File: config.mk
export PLATFORM = asap7
export DESIGN_NAME = fifo_rd_stream
export DESIGN_NICKNAME = d
export VERILOG_FILES = /design/src/rtl/fifo_rd_pkg.sv /design/src/rtl/fifo_skid2.sv /design/src/rtl/fifo_rd_stream.sv
export SDC_FILE = /design/constraint.sdc
export NUM_CORES = 1
export LEC_CHECK = 0
export BUFFER_PORTS_ARGS = -buffer_cell BUFx2_ASAP7_75t_R
export CAP_MARGIN = 30
export CORE_AREA = 1 1 9 9.2
export CORNER = WC
export CTS_BUF_LIST = BUFx2_ASAP7_75t_R BUFx4_ASAP7_75t_R BUFx8_ASAP7_75t_R
export CTS_CLUSTER_DIAMETER = 40
export DETAILED_ROUTE_END_ITERATION = 16
export DIE_AREA = 0 0 10 10.2
export HOLD_SLACK_MARGIN = 15.0
export PLACE_DENSITY = 0.76
export REMOVE_ABC_BUFFERS = 1
export SLEW_MARGIN = 0
export SYNTH_ARGS = -nofsm -noshare
export SYNTH_HDL_FRONTEND = slang
export SYNTH_SLANG_ARGS = --single-unit
File: constraint.sdc
# times in ps, capacitances in fF
create_clock -name clk -period 465 [get_ports clk]
set_input_delay 116.25 -clock clk [delete_from_list [all_inputs] [get_ports clk]]
set_output_delay 116.25 -clock clk [all_outputs]
set_load 1 [all_outputs]
File: src/rtl/fifo_rd_pkg.sv
// Shared types and constants for the FIFO read-side stream engine.
package fifo_rd_pkg;

  typedef enum logic [1:0] {IDLE, RUN, DRAIN, DONE} rds_state_t;

  localparam int RDS_BUF_DEPTH = 2;

endpackage

File: src/rtl/fifo_skid2.sv
// Two-entry FIFO-order buffer between the FIFO read port and the output stream.
module fifo_skid2
  import fifo_rd_pkg::*;
#(
  parameter int DT_WIDTH = 8
) (
  input  logic                clk,
  input  logic                rst,
  input  logic                push,
  input  logic                pop,
  input  logic [DT_WIDTH-1:0] din,
  output logic [DT_WIDTH-1:0] dout,
  output logic [1:0]          cnt
);

  logic [DT_WIDTH-1:0] mem_q [RDS_BUF_DEPTH];
  logic [DT_WIDTH-1:0] mem_d [RDS_BUF_DEPTH];
  logic                head_q, head_d;
  logic                tail_q, tail_d;
  logic [1:0]          cnt_q, cnt_d;

  always_comb begin
    mem_d  = mem_q;
    head_d = head_q;
    tail_d = tail_q;
    cnt_d  = cnt_q;
    if (push) begin
      mem_d[tail_q] = din;
      tail_d        = ~tail_q;
    end
    if (pop) begin
      head_d = ~head_q;
    end
    case ({push, pop})
      2'b10:   cnt_d = cnt_q + 2'd1;
      2'b01:   cnt_d = cnt_q - 2'd1;
      default: cnt_d = cnt_q;
    endcase
  end

  // Storage is cleared too so the stream data reads zero out of reset.
  always_ff @(posedge clk) begin
    if (rst) begin
      for (int i = 0; i < RDS_BUF_DEPTH; i++) mem_q[i] <= '0;
      head_q <= 1'b0;
      tail_q <= 1'b0;
      cnt_q  <= 2'd0;
    end else begin
      mem_q  <= mem_d;
      head_q <= head_d;
      tail_q <= tail_d;
      cnt_q  <= cnt_d;
    end
  end

  assign dout = mem_q[head_q];
  assign cnt  = cnt_q;

endmodule

File: src/rtl/fifo_rd_stream.sv
// Read-side engine: pops the sync FIFO into a 2-entry buffer and presents a valid/ready stream.
//   state | meaning
//   IDLE  | no FIFO pops; buffered words (if any) still drain to the output
//   RUN   | pop whenever the FIFO has data and the buffer has room
//   DRAIN | keep popping until FIFO and buffer are both empty; run ignored
//   DONE  | one-cycle drain_done pulse, then back to IDLE
module fifo_rd_stream
  import fifo_rd_pkg::*;
#(
  parameter int DT_WIDTH  = 8,
  parameter int CNT_WIDTH = 16
) (
  input  logic                 clk,
  input  logic                 rst,
  input  logic                 run,
  input  logic                 f_empty,
  input  logic [DT_WIDTH-1:0]  rd_dt,
  output logic                 rd_en,
  output logic [DT_WIDTH-1:0]  out_dt,
  output logic                 out_vld,
  input  logic                 out_rdy,
  output logic                 drain_done,
  output logic                 busy,
  output logic [CNT_WIDTH-1:0] xfer_cnt
);

  rds_state_t           state_q, state_d;
  logic [CNT_WIDTH-1:0] xfer_cnt_q, xfer_cnt_d;
  logic [1:0]           buf_cnt;
  logic                 en;
  logic                 hs;

  fifo_skid2 #(.DT_WIDTH(DT_WIDTH)) u_skid (
    .clk  (clk),
    .rst  (rst),
    .push (rd_en),
    .pop  (hs),
    .din  (rd_dt),
    .dout (out_dt),
    .cnt  (buf_cnt)
  );

  // rd_en deliberately ignores out_rdy so the FIFO side never waits on the consumer combinationally.
  always_comb begin
    en      = (state_q == RUN) || (state_q == DRAIN);
    rd_en   = en && !f_empty && (buf_cnt < 2'(RDS_BUF_DEPTH));
    out_vld = (buf_cnt != 2'd0);
    hs      = out_vld && out_rdy;
  end

  always_comb begin
    state_d    = state_q;
    xfer_cnt_d = xfer_cnt_q + CNT_WIDTH'(hs);
    case (state_q)
      IDLE:    if (run) state_d = RUN;
      RUN:     if (!run) state_d = DRAIN;
      DRAIN:   if (f_empty && (buf_cnt == 2'd0)) state_d = DONE;
      DONE:    state_d = IDLE;
      default: state_d = IDLE;
    endcase
  end

  always_ff @(posedge clk) begin
    if (rst) begin
      state_q    <= IDLE;
      xfer_cnt_q <= '0;
    end else begin
      state_q    <= state_d;
      xfer_cnt_q <= xfer_cnt_d;
    end
  end

  assign drain_done = (state_q == DONE);
  assign busy       = (state_q != IDLE);
  assign xfer_cnt   = xfer_cnt_q;

endmodule

File: asap7_excerpts/config.mk
# Some lines of asap7/config.mk
# A value set with ?= is a default, which the design's own settings replace.
export DONT_USE_CELLS          = *x1p*_ASAP7* *xp*_ASAP7*
export DONT_USE_CELLS          += SDF* ICG*
export IO_PLACER_H             ?= M4
export IO_PLACER_V             ?= M5
export PLACE_DENSITY ?= 0.60
export MIN_ROUTING_LAYER       ?= M2
export MIN_CLK_ROUTING_LAYER   ?= M4
export MAX_ROUTING_LAYER       ?= M7
File: asap7_excerpts/tech.lef
# Some lines of asap7/lef/asap7_tech_1x_201209.lef
LAYER M2
  TYPE ROUTING ;
  DIRECTION HORIZONTAL ;
  WIDTH 0.018 ;
  PITCH 0.045 0.036 ;
END M2
LAYER M3
  TYPE ROUTING ;
  DIRECTION VERTICAL ;
  PITCH 0.036 ;
  WIDTH 0.018 ;
END M3
LAYER M4
  TYPE ROUTING ;
  DIRECTION HORIZONTAL ;
  PITCH 0.048 ;
  WIDTH 0.024 ;
END M4
LAYER M5
  TYPE ROUTING ;
  DIRECTION VERTICAL ;
  PITCH 0.048 ;
  WIDTH 0.024 ;
END M5
LAYER M6
  TYPE ROUTING ;
  DIRECTION HORIZONTAL ;
  PITCH 0.064 ;
  WIDTH 0.032 ;
END M6
LAYER M7
  TYPE ROUTING ;
  DIRECTION VERTICAL ;
  PITCH 0.064 ;
  WIDTH 0.032 ;
  TYPE ROUTING ;
  DIRECTION VERTICAL ;
END M7
# Some lines of asap7/lef/asap7sc7p5t_28_R_1x_220121a.lef
SITE asap7sc7p5t
  CLASS CORE ;
  SIZE 0.054 BY 0.270 ;
END asap7sc7p5t
File: asap7_excerpts/setRC.tcl
# Some lines of asap7/setRC.tcl
# Resistance in kohm and capacitance in fF, per um of wire. Final timing uses extracted values instead.
set_layer_rc -layer M2 -resistance 4.62311E-02 -capacitance 1.84542E-01
set_layer_rc -layer M3 -resistance 3.63251E-02 -capacitance 1.53955E-01
set_layer_rc -layer M4 -resistance 2.03083E-02 -capacitance 1.89434E-01
set_layer_rc -layer M5 -resistance 1.93005E-02 -capacitance 1.71593E-01
set_layer_rc -layer M6 -resistance 1.18619E-02 -capacitance 1.76146E-01
set_layer_rc -layer M7 -resistance 1.25311E-02 -capacitance 1.47030E-01
set_wire_rc -signal -resistance 3.23151E-02 -capacitance 1.73323E-01
set_wire_rc -clock -resistance 5.13971E-02 -capacitance 1.44549E-01
File: asap7_excerpts/cells.lib
/* Excerpt of the cell library that the flow read, with its values unchanged. It holds, for a
   selection of cell families, the type with the most instances after synthesis (run 1). It also
   covers part of the worst setup path after layout (run 1). Delay tables are given for some arcs of
   that path. Of an arc's conditions, only those that set its delay on the path are kept. All files
   have the units and conditions of the first. Other cells, attributes and tables are omitted. */
/* asap7/lib/NLDM/asap7sc7p5t_INVBUF_RVT_SS_nldm_220122.lib.gz */
library (asap7sc7p5t_INVBUF_RVT_SS_nldm_211120) {
  delay_model : table_lookup;
  capacitive_load_unit (1,ff);
  leakage_power_unit : "1pW";
  time_unit : "1ps";
  voltage_unit : "1V";
  input_threshold_pct_fall : 50;
  input_threshold_pct_rise : 50;
  nom_temperature : 100;
  nom_voltage : 0.63;
  output_threshold_pct_fall : 50;
  output_threshold_pct_rise : 50;
  slew_lower_threshold_pct_fall : 10;
  slew_lower_threshold_pct_rise : 10;
  slew_upper_threshold_pct_fall : 90;
  slew_upper_threshold_pct_rise : 90;
  operating_conditions (PVT_0P63V_100C) {
    process : 1;
    temperature : 100;
    voltage : 0.63;
  }
  cell (BUFx6f_ASAP7_75t_R) {
    area : 0.1458;
    leakage_power () {
      value : 5657.71;
    }
    pin (Y) {
      direction : output;
      function : "A";
    }
    pin (A) {
      direction : input;
      capacitance : 1.11924;
    }
  }
  cell (INVx1_ASAP7_75t_R) {
    area : 0.04374;
    leakage_power () {
      value : 707.158;
    }
    pin (Y) {
      direction : output;
      function : "!A";
    }
    pin (A) {
      direction : input;
      capacitance : 0.578766;
    }
  }
}
/* asap7/lib/NLDM/asap7sc7p5t_OA_RVT_SS_nldm_211120.lib.gz */
library (asap7sc7p5t_OA_RVT_SS_nldm_211120) {
  cell (OA211x2_ASAP7_75t_R) {
    area : 0.11664;
    leakage_power () {
      value : 2244.72;
    }
    pin (Y) {
      direction : output;
      function : "(A1 * B * C) + (A2 * B * C)";
    }
    pin (A1) {
      direction : input;
      capacitance : 0.452518;
    }
    pin (A2) {
      direction : input;
      capacitance : 0.481403;
    }
    pin (B) {
      direction : input;
      capacitance : 0.364942;
    }
    pin (C) {
      direction : input;
      capacitance : 0.375156;
    }
  }
}
/* asap7/lib/NLDM/asap7sc7p5t_SEQ_RVT_SS_nldm_220123.lib */
library (asap7sc7p5t_SEQ_RVT_SS_nldm_220123) {
  lu_table_template (delay_template_7x7) {
    variable_1 : input_net_transition;
    variable_2 : total_output_net_capacitance;
  }
  cell (DFFHQNx1_ASAP7_75t_R) {
    area : 0.2916;
    leakage_power () {
      value : 3148.24;
    }
    pin (QN) {
      direction : output;
      function : "IQN";
      timing () {
        related_pin : "CLK";
        timing_sense : non_unate;
        timing_type : rising_edge;
        cell_fall (delay_template_7x7) {
          index_1 ("5, 10, 20, 40, 80, 160, 320");
          index_2 ("0.72, 1.44, 2.88, 5.76, 11.52, 23.04, 46.08");
          values ( \
            "68.9433, 77.2515, 90.3294, 109.369, 140.568, 197.644, 309.42", \
            "70.7562, 79.0601, 92.1511, 111.196, 142.39, 199.458, 311.233", \
            "74.375, 82.6789, 95.7604, 114.813, 145.952, 203.077, 314.854", \
            "81.2066, 89.5065, 102.591, 121.647, 152.842, 209.916, 321.694", \
            "91.8459, 100.137, 113.216, 132.27, 163.476, 220.554, 332.333", \
            "106.723, 115.02, 128.135, 147.19, 178.431, 235.508, 347.295", \
            "127.73, 135.986, 149.019, 168.13, 199.333, 256.593, 368.331" \
          );
        }
      }
    }
    pin (CLK) {
      direction : input;
      capacitance : 0.446638;
    }
    pin (D) {
      direction : input;
      capacitance : 0.524726;
    }
    ff (IQN,IQNN) {
      clocked_on : "CLK";
      next_state : "!D";
    }
  }
}
/* asap7/lib/NLDM/asap7sc7p5t_SIMPLE_RVT_SS_nldm_211120.lib.gz */
library (asap7sc7p5t_SIMPLE_RVT_SS_nldm_211120) {
  lu_table_template (delay_template_7x7_x1) {
    variable_1 : input_net_transition;
    variable_2 : total_output_net_capacitance;
  }
  cell (NAND2x1_ASAP7_75t_R) {
    area : 0.08748;
    leakage_power () {
      value : 1019.9;
    }
    pin (Y) {
      direction : output;
      function : "(!A) + (!B)";
    }
    pin (A) {
      direction : input;
      capacitance : 0.924899;
    }
    pin (B) {
      direction : input;
      capacitance : 0.924444;
    }
  }
  cell (OR3x1_ASAP7_75t_R) {
    area : 0.08748;
    pin (Y) {
      direction : output;
      function : "(A) + (B) + (C)";
      timing () {
        related_pin : "B";
        timing_sense : positive_unate;
        timing_type : combinational;
        cell_fall (delay_template_7x7_x1) {
          index_1 ("5, 10, 20, 40, 80, 160, 320");
          index_2 ("0.72, 1.44, 2.88, 5.76, 11.52, 23.04, 46.08");
          values ( \
            "42.4077, 47.9222, 56.9502, 72.4398, 101.04, 156.972, 268.35", \
            "43.5176, 49.032, 58.0555, 73.559, 102.169, 158.074, 269.471", \
            "45.6194, 51.1394, 60.1678, 75.676, 104.29, 160.214, 271.598", \
            "49.9718, 55.5064, 64.4964, 80.0209, 108.62, 164.55, 275.939", \
            "57.4705, 63.2275, 72.5394, 88.192, 116.881, 172.776, 284.184", \
            "68.266, 74.3146, 83.9435, 100.062, 129.31, 185.488, 296.961", \
            "84.5039, 91.0734, 101.278, 117.925, 147.395, 203.894, 316.015" \
          );
        }
      }
    }
    pin (A) {
      direction : input;
      capacitance : 0.549179;
    }
    pin (B) {
      direction : input;
      capacitance : 0.510903;
    }
    pin (C) {
      direction : input;
      capacitance : 0.511424;
    }
  }
  cell (XNOR2x1_ASAP7_75t_R) {
    area : 0.17496;
    pin (Y) {
      direction : output;
      function : "(A * B) + (!A * !B)";
      timing () {
        related_pin : "B";
        timing_sense : positive_unate;
        timing_type : combinational;
        when : "A";
        cell_fall (delay_template_7x7_x1) {
          index_1 ("5, 10, 20, 40, 80, 160, 320");
          index_2 ("0.72, 1.44, 2.88, 5.76, 11.52, 23.04, 46.08");
          values ( \
            "25.6039, 29.362, 36.19, 49.0991, 74.3817, 124.665, 224.967", \
            "27.3878, 31.1442, 37.9753, 50.8912, 76.1855, 126.468, 226.774", \
            "31.0089, 34.7693, 41.5887, 54.5123, 79.8157, 130.099, 230.442", \
            "37.6758, 41.4012, 48.2223, 61.1759, 86.5101, 136.838, 237.168", \
            "47.159, 50.9787, 57.9874, 70.9443, 96.3094, 146.604, 246.973", \
            "59.9418, 64.0794, 71.2267, 84.2843, 109.679, 159.972, 260.304", \
            "75.9462, 80.4552, 88.0452, 101.299, 126.526, 176.738, 277.185" \
          );
        }
      }
    }
    pin (A) {
      direction : input;
      capacitance : 1.3931;
    }
    pin (B) {
      direction : input;
      capacitance : 1.40192;
    }
  }
}
* Use of the excerpt's cells after synthesis (run 1)
** Instances and area
- DFFHQNx1 :: number 38, total area 11.081 um2
- NAND2x1 :: number 29, total area 2.537 um2
- INVx1 :: number 29, total area 1.268 um2
- BUFx6f :: number 19, total area 2.770 um2
- OA211x2 :: number 17, total area 1.983 um2
- OR3x1 :: number 9, total area 0.787 um2
- XNOR2x1 :: number 1, total area 0.175 um2
- types not in the excerpt (21) :: number 91, total area 9.973 um2
- total :: number 233, total area 30.574 um2

* Cell delays on the worst setup path of the routed design (run 1)
Loads are pin plus wire capacitance. Wire resistance can move a delay away from a plain table lookup.
** Launch
- Kind :: flip-flop to output port
- Launch clock arrival :: 76.8 ps
** Arcs
- DFFHQNx1 :: pins CLK to QN, edges rise to fall, wire delay to the input 0.0 ps, slew at the input 52.4 ps, output load 2.10 fF, cell delay 98.7 ps, output arrival 175.5 ps
- XNOR2x1 :: pins B to Y, edges fall to fall, wire delay to the input 0.1 ps, slew at the input 47.8 ps, output load 1.79 fF, cell delay 44.9 ps, output arrival 220.5 ps
- OR3x1 :: pins B to Y, edges fall to fall, wire delay to the input 0.1 ps, slew at the input 30.4 ps, output load 2.76 fF, cell delay 61.6 ps, output arrival 282.2 ps
- INVx2 :: pins A to Y, edges fall to rise, wire delay to the input 0.2 ps, slew at the input 39.8 ps, output load 1.29 fF, cell delay 18.3 ps, output arrival 300.7 ps
- BUFx2 :: pins A to Y, edges rise to rise, wire delay to the input 0.1 ps, slew at the input 20.8 ps, output load 1.16 fF, cell delay 29.1 ps, output arrival 329.9 ps
** End of the path
- Arrival :: 330.0 ps
- Data required time :: 348.8 ps
- Setup slack :: 18.8 ps

==> impl_results.md, run 1 <==
* Origin of the worst setup path: state_q[1]
* Maximum capacitance violations at 0
* Routed wire length per instance at 1.46 microns
* Iteration count of the initial detailed-routing pass at 3
* Total core area at 64.3 sq um
* Maximum resistive drop on vdd at 0.00149 V
* Vias/cell at 6.07
* Hold Crit Class: input port to flop
* Antenna cells at 0
* Root buffer cell: BUFx2
* First-pass GRT wire length at 770 microns
* Type of destination of the critical path: primary output
* Number of routed nets with antenna violations at 0
* Startpoint of the worst register-to-register path: xfer_cnt[4]
* Synthesis-to-finish area growth at 6.87%
* Die Height at 10.2 microns
* Clock Skew at 7.27 ps
* Share of cells above drive strength 1 at 41.5%
* Post-DP HPWL at 355 microns
* Clock tree sinks at 38
* Warnings, synthesis at 1
* Maximum net fanout on the critical path at 3
* Synthesized area per cell at 0.131 sq um
* Placement row count at 30
* Number of setup violations in the final report at 0
* Overall via count from detail_route at 1941
* Clock Pin Slew Worst Setup and Hold Paths at 52 ps
* Die Width at 10 microns
* Maximum number of pins on one net before global-route repair at 23
* Data arrival time at the worst-slack endpoint at 330 ps
* Top-area cell type share of the netlist area at 36.2%
* TritonCTS buffer count at 5
* Overall routed net length at 466 microns
* Initial Utilization at 47.6%
* Final hold violation count at 0
* CP Capture Point: rd_en
* Cell area after synthesis at 30.6 sq um
* Endpoint of the worst-slack reg-to-reg timing path: xfer_cnt[14]
* Worst Path Class, Setup: flop to primary output
* Total I/O pin count at 41
* H-tree Lvls at 2
* CTS tree: done
* P_leak at 423 nW
* Worst rel slew slack at 61.4%
* Power Density at 4400 nW/um^2
* Area of the die at 102 sq um
* Maximum clock frequency at 2.24 GHz
* Number of design-rule violations left by the first detailed-router iteration at 30
* Outcome: finished clean
* Quantity of hold-fixing buffers added after cts at 0
* Fin. max-slew vios at 0
* Required time at the endpoint of the critical path at 349 ps
* Sum Neg Setup Slack at 0 ps
* Minimum setup slack among reg-to-reg paths at 76 ps
* Biggest area contributors in the synthesized netlist: DFFHQNx1 (36%), BUFx6f (9.1%), NAND2x1 (8.3%), OA211x2 (6.5%), AO31x2 (4.6%)
* Final cell area excluding filler cells at 32.7 sq um
* Residual DRC at 0
* Placement-stage cell area at 31.8 sq um
* Flip-flop and latch count after synthesis at 38
* Maximum clock insertion buffer count at 2
* GPL Wtd Cong at 0.524
* Unrepaired setup endpoints after global routing: no
* Count of cell types in the netlist at 28
* Post-layout minimum cycle time at 446 ps
* Final Net Count at 273
* Number of global-route vias before repair at 1799
* GRT Util Overall at 5.81%
* Worst-Skew Late Latency at 77 ps
* Fraction of the yosys area taken by sequential cells at 36.2%
* Synth Instances at 233
* Quantity of I/O buffers inserted on ports at 40
* Post-synthesis cell type with the largest combined area: DFFHQNx1
* Worst setup SP type: flop
* Overall power after layout at 0.144 mW
* R2R cell count at 4
* Hold slack final at 61.5 ps
* Period utilisation layout at 96.0%
* Global route total overflow at 0
* Worst Max-Slew Pin Slew at 124 ps
[what timing repair did]
item | CTS | global route
resized for setup | 0 | 1
pin swaps | 0 | 1
setup buffers | 1 | 2
setup endpoints to repair | 1 | 6
[area by class of cell]
cell class	count	area, sq um
fill	347	31.6
multi-input combinational	133	14.1
sequential	38	11.1
timing repair buffer	49	3.66
tap	60	1.75
inverter	33	1.50
clock buffer	6	0.539
clock inverter	1	0.0729
[metrics by stage]
stage	util, %	cells	setup WS [ps]
2_1_floorplan	-	204	80.6
5_1_grt	50.8	320	2.21
4_1_cts	50.5	318	6.24
3_5_place_dp	49.5	310	75.0
3_3_place_gp	49.5	310	80.6
6_report	50.8	320	18.8
[logic make-up after synthesis]
kind of cell / synth area share (%)
simple gates: 25.1
xor+xnor: 2.67
buf+inv: 17.8
compound gates: 18.2
flops: 36.2
[flip-flops by register name (all words and copies together), names as in the netlist]
signal / flops
xfer_cnt: 16
u_skid.tail_q: 1
u_skid.cnt: 2
state_q: 2
u_skid.mem_q: 16
u_skid.head_q: 1
[report_power, final]
part / total (mW) / internal, mW / switching [mW]
sequential: 0.0818 / 0.0796 / 0.00206
clock: 0.0388 / 0.0150 / 0.0238
combinational: 0.0232 / 0.0128 / 0.0101
[worst min-delay path by stage]
| stage | from | endpoint | slack [ps] | cells past startpoint |
|---|---|---|---|---|
| finish | rst | state_q[1] | 62 | 2 |
| global route | rst | state_q[1] | 58 | 2 |
| CTS | rst | state_q[1] | 60 | 2 |
| global placement | xfer_cnt[12] | xfer_cnt[12] | 88 | 1 |
| floorplan | xfer_cnt[12] | xfer_cnt[12] | 84 | 1 |
| detailed placement | xfer_cnt[12] | xfer_cnt[12] | 89 | 1 |
[metal layers]
layer / up-vias / track usage [%] / routed length, microns
M7: - / 0 / 0
M6: 0 / 0 / 0
M5: 0 / 2.96 / 30
M4: 37 / 1.84 / 30
M3: 90 / 10.8 / 217
M2: 1000 / 12.9 / 187
M1: 814 / - / -
[layout by cell type, fill, tap and decap left out, drive strengths merged, types with 8 or more instances in the layout]
cell type / netlist / final
DFFHQN: 38 / 38
AO21: 8 / 8
BUF: 29 / 55
OA21: 9 / 9
OR3: 9 / 9
OR4: 8 / 8
AND2: 8 / 8
OA211: 17 / 17
AND3: 12 / 12
NAND2: 29 / 29
NOR2: 9 / 9
INV: 33 / 34
[critical path: stages (launching register included)]
cell and delay (ps):
DFFHQNx1 99, XNOR2x1 45, OR3x1 62, INVx2 18, BUFx2 29
[cells in the mapped netlist, drive strengths merged]
cell type  instances
AND2               8
AND3              12
AND4               3
AND5               3
AO21               8
AO31               6
AOI21              3
AOI221             1
BUF               29
DFFHQN            38
INV               33
NAND2             29
NOR2               9
OA21               9
OA211             17
OR2                1
OR3                9
OR4                8
OR5                2
XNOR2              5
No activity file was read; power rests on OpenSTA's default activity.
==> inputs of run 2 (changes only) <==
--- a/config.mk
+++ b/config.mk
@@ -5,7 +5,6 @@
 export SDC_FILE = /design/constraint.sdc
 export NUM_CORES = 1
 export LEC_CHECK = 0
-export BUFFER_PORTS_ARGS = -buffer_cell BUFx2_ASAP7_75t_R
 export CAP_MARGIN = 30
 export CORE_AREA = 1 1 9 9.2
 export CORNER = WC
@@ -13,8 +12,9 @@
 export CTS_CLUSTER_DIAMETER = 40
 export DETAILED_ROUTE_END_ITERATION = 16
 export DIE_AREA = 0 0 10 10.2
+export DONT_BUFFER_PORTS = 1
 export HOLD_SLACK_MARGIN = 15.0
-export PLACE_DENSITY = 0.76
+export PLACE_DENSITY = 0.7
 export REMOVE_ABC_BUFFERS = 1
 export SLEW_MARGIN = 0
 export SYNTH_ARGS = -nofsm -noshare
==> impl_results.md, run 2 (same netlist as run 1, synthesis figures left out) <==
* Post-layout minimum cycle time at 438 ps (was 446 ps)
* Leading cell types in the layout, fill and taps excluded: DFFHQNx1 (37), INVx1 (29), NAND2x1 (29) (was BUFx2 (52), DFFHQNx1 (37), INVx1 (29), NAND2x1 (29), OA211x2 (17))
* Number of global-route vias before repair at 1697 (was 1799)
* Post-route worst setup slack at 27.0 ps (was 18.8 ps)
* Sink of the worst hold path: xfer_cnt[8] (was state_q[1])
* Antenna cells at 0 (unchanged)
* Quantity of I/O buffers inserted on ports at 0 (was 40)
* Maximum resistive drop on vdd at 0.00105 V (was 0.00149 V)
* Power Density at 4610 nW/um^2 (was 4400 nW/um^2)
* TritonCTS buffer count at 5 (unchanged)
* Number of routed nets with antenna violations at 0 (unchanged)
* P_leak at 346 nW (was 423 nW)
* Clock Skew at 9.68 ps (was 7.27 ps)
* Final hold violation count at 0 (unchanged)
* Post-DP HPWL at 331 microns (was 355 microns)
* Endpoint of the worst-slack reg-to-reg timing path: u_skid.mem_q[7] (was xfer_cnt[14])
* Worst setup SP type: flop (unchanged)
* Overall power after layout at 0.135 mW (was 0.144 mW)
* GRT Util Overall at 5.91% (was 5.81%)
* R2R cell count at 4 (unchanged)
* Global route total overflow at 0 (unchanged)
* Commonest non-fill, non-tap cell in the layout: DFFHQNx1 (was BUFx2)
* Overall routed net length at 464 microns (was 466 microns)
* Routed wire length per instance at 1.68 microns (was 1.46 microns)
* Total I/O pin count at 41 (unchanged)
* Maximum clock frequency at 2.28 GHz (was 2.24 GHz)
* Sequential Power Share at 60.9% (was 56.9%)
* Switching share of power at 26.5% (was 25.0%)
* Worst hold path startpoint: rst (unchanged)
* Switching power total at 0.0359 mW (about the same)
* Synthesis-to-finish area growth at -4.05% (was 6.87%)
* Final cell area excluding filler cells at 29.3 sq um (was 32.7 sq um)
* Maximum capacitance violations at 0 (unchanged)
* Die Width at 10 microns (unchanged)
* Outcome: finished clean (unchanged)
* CTS tree: done (unchanged)
* Maximum net fanout on the critical path at 4 (was 3)
* Fin. max-slew vios at 0 (unchanged)
* Iteration count of the initial detailed-routing pass at 3 (unchanged)
* Unrepaired setup endpoints after global routing: no (unchanged)
* Period utilisation layout at 94.2% (was 96.0%)
* Root buffer cell: BUFx2 (unchanged)
* Hold slack final at 19.8 ps (was 61.5 ps)
* Sum Neg Setup Slack at 0 ps (unchanged)
* Data arrival time at the worst-slack endpoint at 322 ps (was 330 ps)
* Hold Crit Class: input port to flop (unchanged)
* Residual DRC at 0 (unchanged)
* Worst-Skew Late Latency at 80 ps (was 77 ps)
* Die Height at 10.2 microns (unchanged)
* GPL Wtd Cong at 0.529 (was 0.524)
* Initial Utilization at 47.6% (unchanged)
* Worst slack after detailed placement at 63.6 ps (was 75.0 ps)
* Minimum setup slack among reg-to-reg paths at 71 ps (was 76 ps)
* Worst rel slew slack at 31.3% (was 61.4%)
* Number of design-rule violations left by the first detailed-router iteration at 18 (was 30)
* Maximum clock insertion buffer count at 2 (unchanged)
* Final Net Count at 229 (was 273)
* Required time at the endpoint of the critical path at 349 ps (about the same)
* Type of destination of the critical path: primary output (unchanged)
* Clock tree sinks at 38 (unchanged)
* Worst Max-Slew Pin Slew at 220 ps (was 124 ps)
* Vias/cell at 6.52 (was 6.07)
* Overall via count from detail_route at 1805 (was 1941)
* Pint at 0.0991 mW (was 0.107 mW)
* H-tree Lvls at 2 (unchanged)
* Worst Path Class, Setup: flop to primary output (unchanged)
* First-pass GRT wire length at 767 microns (was 770 microns)
* Maximum number of pins on one net before global-route repair at 30 (was 23)
* Combinational group share of total power at 12.8% (was 16.1%)
* Total core area at 64.3 sq um (unchanged)
* Placement row count at 30 (unchanged)
* Share of total power in the clock network at 26.3% (was 27.0%)
* Area of the die at 102 sq um (unchanged)
* Number of setup violations in the final report at 0 (unchanged)
* Share of cells above drive strength 1 at 30.0% (was 41.5%)
* Clock Pin Slew Worst Setup and Hold Paths at 59 ps (was 52 ps)
* Worst hold path depth at 1 (was 2)
* Placement-stage cell area at 28.6 sq um (was 31.8 sq um)
* Startpoint of the worst register-to-register path: state_q[0] (was xfer_cnt[4])
-- run 2: how the worst max path moves through the flow --
| stage | start | to | slack, ps | depth (start not counted) |
|---|---|---|---|---|
| after floorplan | state_q[0] | u_skid.mem_q[0] | 81 | 4 |
| after global routing | state_q[0] | rd_en | 9 | 3 |
| final | state_q[0] | rd_en | 27 | 3 |
| after CTS | u_skid.head_q | out_dt[4] | 10 | 1 |
| after global placement | state_q[1] | u_skid.mem_q[1] | 62 | 4 |
| after detailed placement | state_q[1] | u_skid.mem_q[4] | 64 | 4 |
-- run 2: metrics by stage --
step,cells,utilization [%]
floorplan,204,-
global placement,267,44.5
detailed placement,267,44.5
CTS,277,45.6
global route,277,45.6
finish,277,45.6
-- run 2: layout make-up --
cell class              instances  area [sq um]
flip-flops and latches         38          11.1
repair buffers                  5         0.379
clock inverters                 3         0.190
fillers                       349          35.0
inverters                      33          1.50
well taps                      60          1.75
multi-input cells             133          14.1
clock buffers                   5         0.365
-- run 2: per-layer routing --
layer / global-route usage, % / part of all wire (%) / wire length (microns)
M7: 0 / 0 / 0
M6: 0 / 0 / 0
M5: 2.61 / 6.7 / 31
M4: 2.60 / 8.6 / 40
M3: 10.5 / 44 / 204
M2: 13.4 / 41 / 188
-- run 2: timing repair --
item                       CTS  global route
setup endpoints to repair    1             4
hold endpoints to repair     1             0
pin swaps                    0             0
hold buffers                 1             0
resized for setup            0             1
setup buffers                1             0
-- run 2: critical path, cell delays in order, from the launching register on --
cell	delay, ps
DFFHQNx1	103
XNOR2x1	45
OR3x1	69
INVx2	24
-- run 2: power groups by stage --
stage | clock network (mW) | logic, mW | registers, mW
finish | 0.0356 | 0.0173 | 0.0825
floorplan | 0 | 0.0149 | 0.0857
detailed placement | 0 | 0.0171 | 0.0858
global route | 0.0384 | 0.0183 | 0.0827
CTS | 0.0360 | 0.0175 | 0.0824
global placement | 0 | 0.0169 | 0.0859
==> inputs of run 3 (changes only) <==
--- a/config.mk
+++ b/config.mk
@@ -6,12 +6,12 @@
 export NUM_CORES = 1
 export LEC_CHECK = 0
 export CAP_MARGIN = 30
-export CORE_AREA = 1 1 9 9.2
+export CORE_AREA = 1 1 8.7 8.9
 export CORNER = WC
 export CTS_BUF_LIST = BUFx2_ASAP7_75t_R BUFx4_ASAP7_75t_R BUFx8_ASAP7_75t_R
 export CTS_CLUSTER_DIAMETER = 40
 export DETAILED_ROUTE_END_ITERATION = 16
-export DIE_AREA = 0 0 10 10.2
+export DIE_AREA = 0 0 9.7 9.9
 export DONT_BUFFER_PORTS = 1
 export HOLD_SLACK_MARGIN = 15.0
 export PLACE_DENSITY = 0.7
@@ -19,4 +19,6 @@
 export SLEW_MARGIN = 0
 export SYNTH_ARGS = -nofsm -noshare
 export SYNTH_HDL_FRONTEND = slang
+export SYNTH_HIERARCHICAL = 1
+export SYNTH_MINIMUM_KEEP_SIZE = 0
 export SYNTH_SLANG_ARGS = --single-unit
==> impl_results.md, run 3 <==
* Origin of the worst setup path: state_q[0] (unchanged)
* Routed length on M4 at 36 microns (was 40 microns)
* Leading cell types in the layout, fill and taps excluded: DFFHQNx1 (38), INVx1 (35), NAND2x1 (23) (was DFFHQNx1 (37), INVx1 (29), NAND2x1 (29))
* Clock tree sinks at 38 (unchanged)
* Initial Utilization at 49.2% (was 47.6%)
* Residual DRC at 0 (unchanged)
* First-pass GRT wire length at 712 microns (was 767 microns)
* Type of destination of the critical path: primary output (unchanged)
* Top-area cell type share of the netlist area at 38.8% (was 36.2%)
* R2R cell count at 7 (was 4)
* Number of design-rule violations left by the first detailed-router iteration at 44 (was 18)
* Worst Max-Slew Pin Slew at 180 ps (was 220 ps)
* Placed insts at 267 (unchanged)
* Endpoint of the worst-slack reg-to-reg timing path: u_skid/cnt[0] (was u_skid.mem_q[7])
* Proportion of synthesized flip-flops having asynchronous set or reset at 0% (unchanged)
* Maximum clock insertion buffer count at 2 (unchanged)
* Vias/cell at 6.20 (was 6.52)
* Required time at the endpoint of the critical path at 349 ps (about the same)
* Period utilisation layout at 94.8% (was 94.2%)
* Power Density at 6720 nW/um^2 (was 4610 nW/um^2)
* Worst setup SP type: flop (unchanged)
* TritonCTS buffer count at 5 (unchanged)
* Clock Pin Slew Worst Setup and Hold Paths at 52 ps (was 59 ps)
* Number of setup violations in the final report at 0 (unchanged)
* Biggest area contributors in the synthesized netlist: DFFHQNx1 (39%), OA211x2 (7.4%), NAND2x1 (7.1%), BUFx2 (5.6%), INVx1 (5.5%) (was DFFHQNx1 (36%), BUFx6f (9.1%), NAND2x1 (8.3%), OA211x2 (6.5%), AO31x2 (4.6%))
* Final hold violation count at 0 (unchanged)
* Antenna cells at 0 (unchanged)
* P_leak at 353 nW (was 346 nW)
* Hold Crit Class: input port to flop (unchanged)
* Post-synthesis cell type with the largest combined area: DFFHQNx1 (unchanged)
* Flip-flop and latch count after synthesis at 38 (unchanged)
* Minimum setup slack among reg-to-reg paths at 59 ps (was 71 ps)
* Fraction of the yosys area taken by sequential cells at 38.8% (was 36.2%)
* Top cell types by occurrence after synthesis: DFFHQNx1 (38), INVx1 (36), NAND2x1 (23) (was DFFHQNx1 (38), INVx1 (29), NAND2x1 (29))
* GRT Util Overall at 5.70% (was 5.91%)
* GPL Wtd Cong at 0.506 (was 0.529)
* Routed length on M3 at 201 microns (was 204 microns)
* Startpoint of the worst register-to-register path: state_q[0] (unchanged)
* Outcome: finished clean (unchanged)
* Area of the die at 96.0 sq um (was 102 sq um)
* Total core area at 58.0 sq um (was 64.3 sq um)
* Maximum net fanout on the critical path at 5 (was 4)
* Cell area after synthesis at 28.5 sq um (was 30.6 sq um)
* Overall via count from detail_route at 1730 (was 1805)
* Number of routed nets with antenna violations at 0 (unchanged)
* Quantity of I/O buffers inserted on ports at 0 (unchanged)
* Data arrival time at the worst-slack endpoint at 324 ps (was 322 ps)
* Number of global-route vias before repair at 1646 (was 1697)
* Maximum resistive drop on vdd at 0.00196 V (was 0.00105 V)
* Iteration count of the initial detailed-routing pass at 3 (unchanged)
* Die Height at 9.90 microns (was 10.2 microns)
* Root buffer cell: BUFx2 (unchanged)
* CTS tree: done (unchanged)
* Final non-filler cell total at 279 (was 277)
* M2 layer wirelength in the final routing at 171 microns (was 188 microns)
* Share of cells above drive strength 1 at 30.9% (was 30.0%)
* Die Width at 9.70 microns (was 10 microns)
* Global route total overflow at 0 (unchanged)
* Synth Instances at 236 (was 233)
* Placement row count at 28 (was 30)
* Unrepaired setup endpoints after global routing: no (unchanged)
* Dominant register cell in the synthesized netlist: DFFHQNx1 (unchanged)
* Total I/O pin count at 41 (unchanged)
* Hold slack final at 36.4 ps (was 19.8 ps)
* Post-DP HPWL at 322 microns (was 331 microns)
* Maximum number of pins on one net before global-route repair at 22 (was 30)
* Worst-Skew Late Latency at 79 ps (was 80 ps)
* Synthesized area per cell at 0.121 sq um (was 0.131 sq um)
* Count of cell types in the netlist at 27 (was 28)
* Clock Skew at 8.62 ps (was 9.68 ps)
* Warnings, synthesis at 33 (was 1)
* H-tree Lvls at 2 (unchanged)
* Post-layout minimum cycle time at 441 ps (was 438 ps)
* Worst rel slew slack at 43.7% (was 31.3%)
* Synthesis-to-finish area growth at 1.64% (was -4.05%)
* Worst Path Class, Setup: flop to primary output (unchanged)
* Maximum clock frequency at 2.27 GHz (was 2.28 GHz)
* Commonest non-fill, non-tap cell in the layout: DFFHQNx1 (unchanged)
* Fin. max-slew vios at 0 (unchanged)
* Overall routed net length at 436 microns (was 464 microns)
* CP Capture Point: rd_en (unchanged)
* Maximum capacitance violations at 0 (unchanged)
* Most common cell in the netlist: DFFHQNx1 (unchanged)
* Routed wire length per instance at 1.56 microns (was 1.68 microns)
* Final Net Count at 235 (was 229)
-- run 3: worst min-delay path by stage --
| stage | end | slack, ps | startpoint | cells past startpoint |
|---|---|---|---|---|
| floorplan | xfer_cnt[12] | 81 | xfer_cnt[12] | 1 |
| global placement | xfer_cnt[12] | 85 | xfer_cnt[12] | 1 |
| detailed placement | xfer_cnt[12] | 85 | xfer_cnt[12] | 1 |
| CTS | state_q[1] | 18 | rst | 1 |
| global route | state_q[0] | 31 | run | 2 |
| finish | state_q[0] | 36 | run | 2 |
-- run 3: through the flow --
stage	TNS [ps]	worst slack [ps]	power, mW	util (%)	area [sq um]
final	0	24.3	0.195	50.0	29.0
after global routing	0	11.6	0.202	50.0	29.0
after CTS	0	21.0	0.197	49.9	28.9
after detailed placement	0	54.6	0.157	48.2	27.9
after global placement	0	60.8	0.157	48.2	27.9
after floorplan	-61.9	-11.8	0.149	-	25.8
-- run 3: area by class of cell --
| type | count | area, sq um |
|---|---|---|
| Timing Repair Buffer | 10 | 0.875 |
| Clock buffer | 6 | 0.539 |
| Sequential cell | 38 | 11.1 |
| Inverter | 37 | 1.65 |
| Multi-Input combinational cell | 130 | 13.1 |
| Fill cell | 307 | 29.0 |
| Clock inverter | 2 | 0.146 |
| Tap cell | 56 | 1.63 |
-- run 3: power breakdown --
part / internal [mW] / leakage, nW / switching, mW / total, mW
logic: 0.0330 / 245 / 0.0282 / 0.0615
registers: 0.0873 / 97.8 / 0.00545 / 0.0928
clock network: 0.0156 / 10.1 / 0.0250 / 0.0406
total: 0.136 / 353 / 0.0587 / 0.195
-- run 3: kinds of logic after synthesis --
family | share of synthesized area, %
flip-flops | 38.8
AO/OA/AOI/OAI | 17.8
AND/OR/NAND/NOR | 24.6
buffers and inverters | 15.3
XOR/XNOR | 3.37
-- run 3: what timing repair did --
item,in CTS,in global routing
setup buffers,1,0
hold buffers,1,1
setup endpoints to repair,1,0
hold endpoints to repair,1,1
resized for setup,4,0
-- run 3: worst max-delay path, cell delays in order, from the launching register on --
cell and delay, ps:
DFFHQNx1 94, XNOR2x2 59, OR3x1 49, INVx2 17, BUFx6f 28
-- run 3: layer usage --
layer	global-route usage (%)	part of all wire [%]
M2	11.4	39
M3	11.2	46
M4	2.81	8.3
M5	2.55	6.0
M6	0	0
M7	0	0
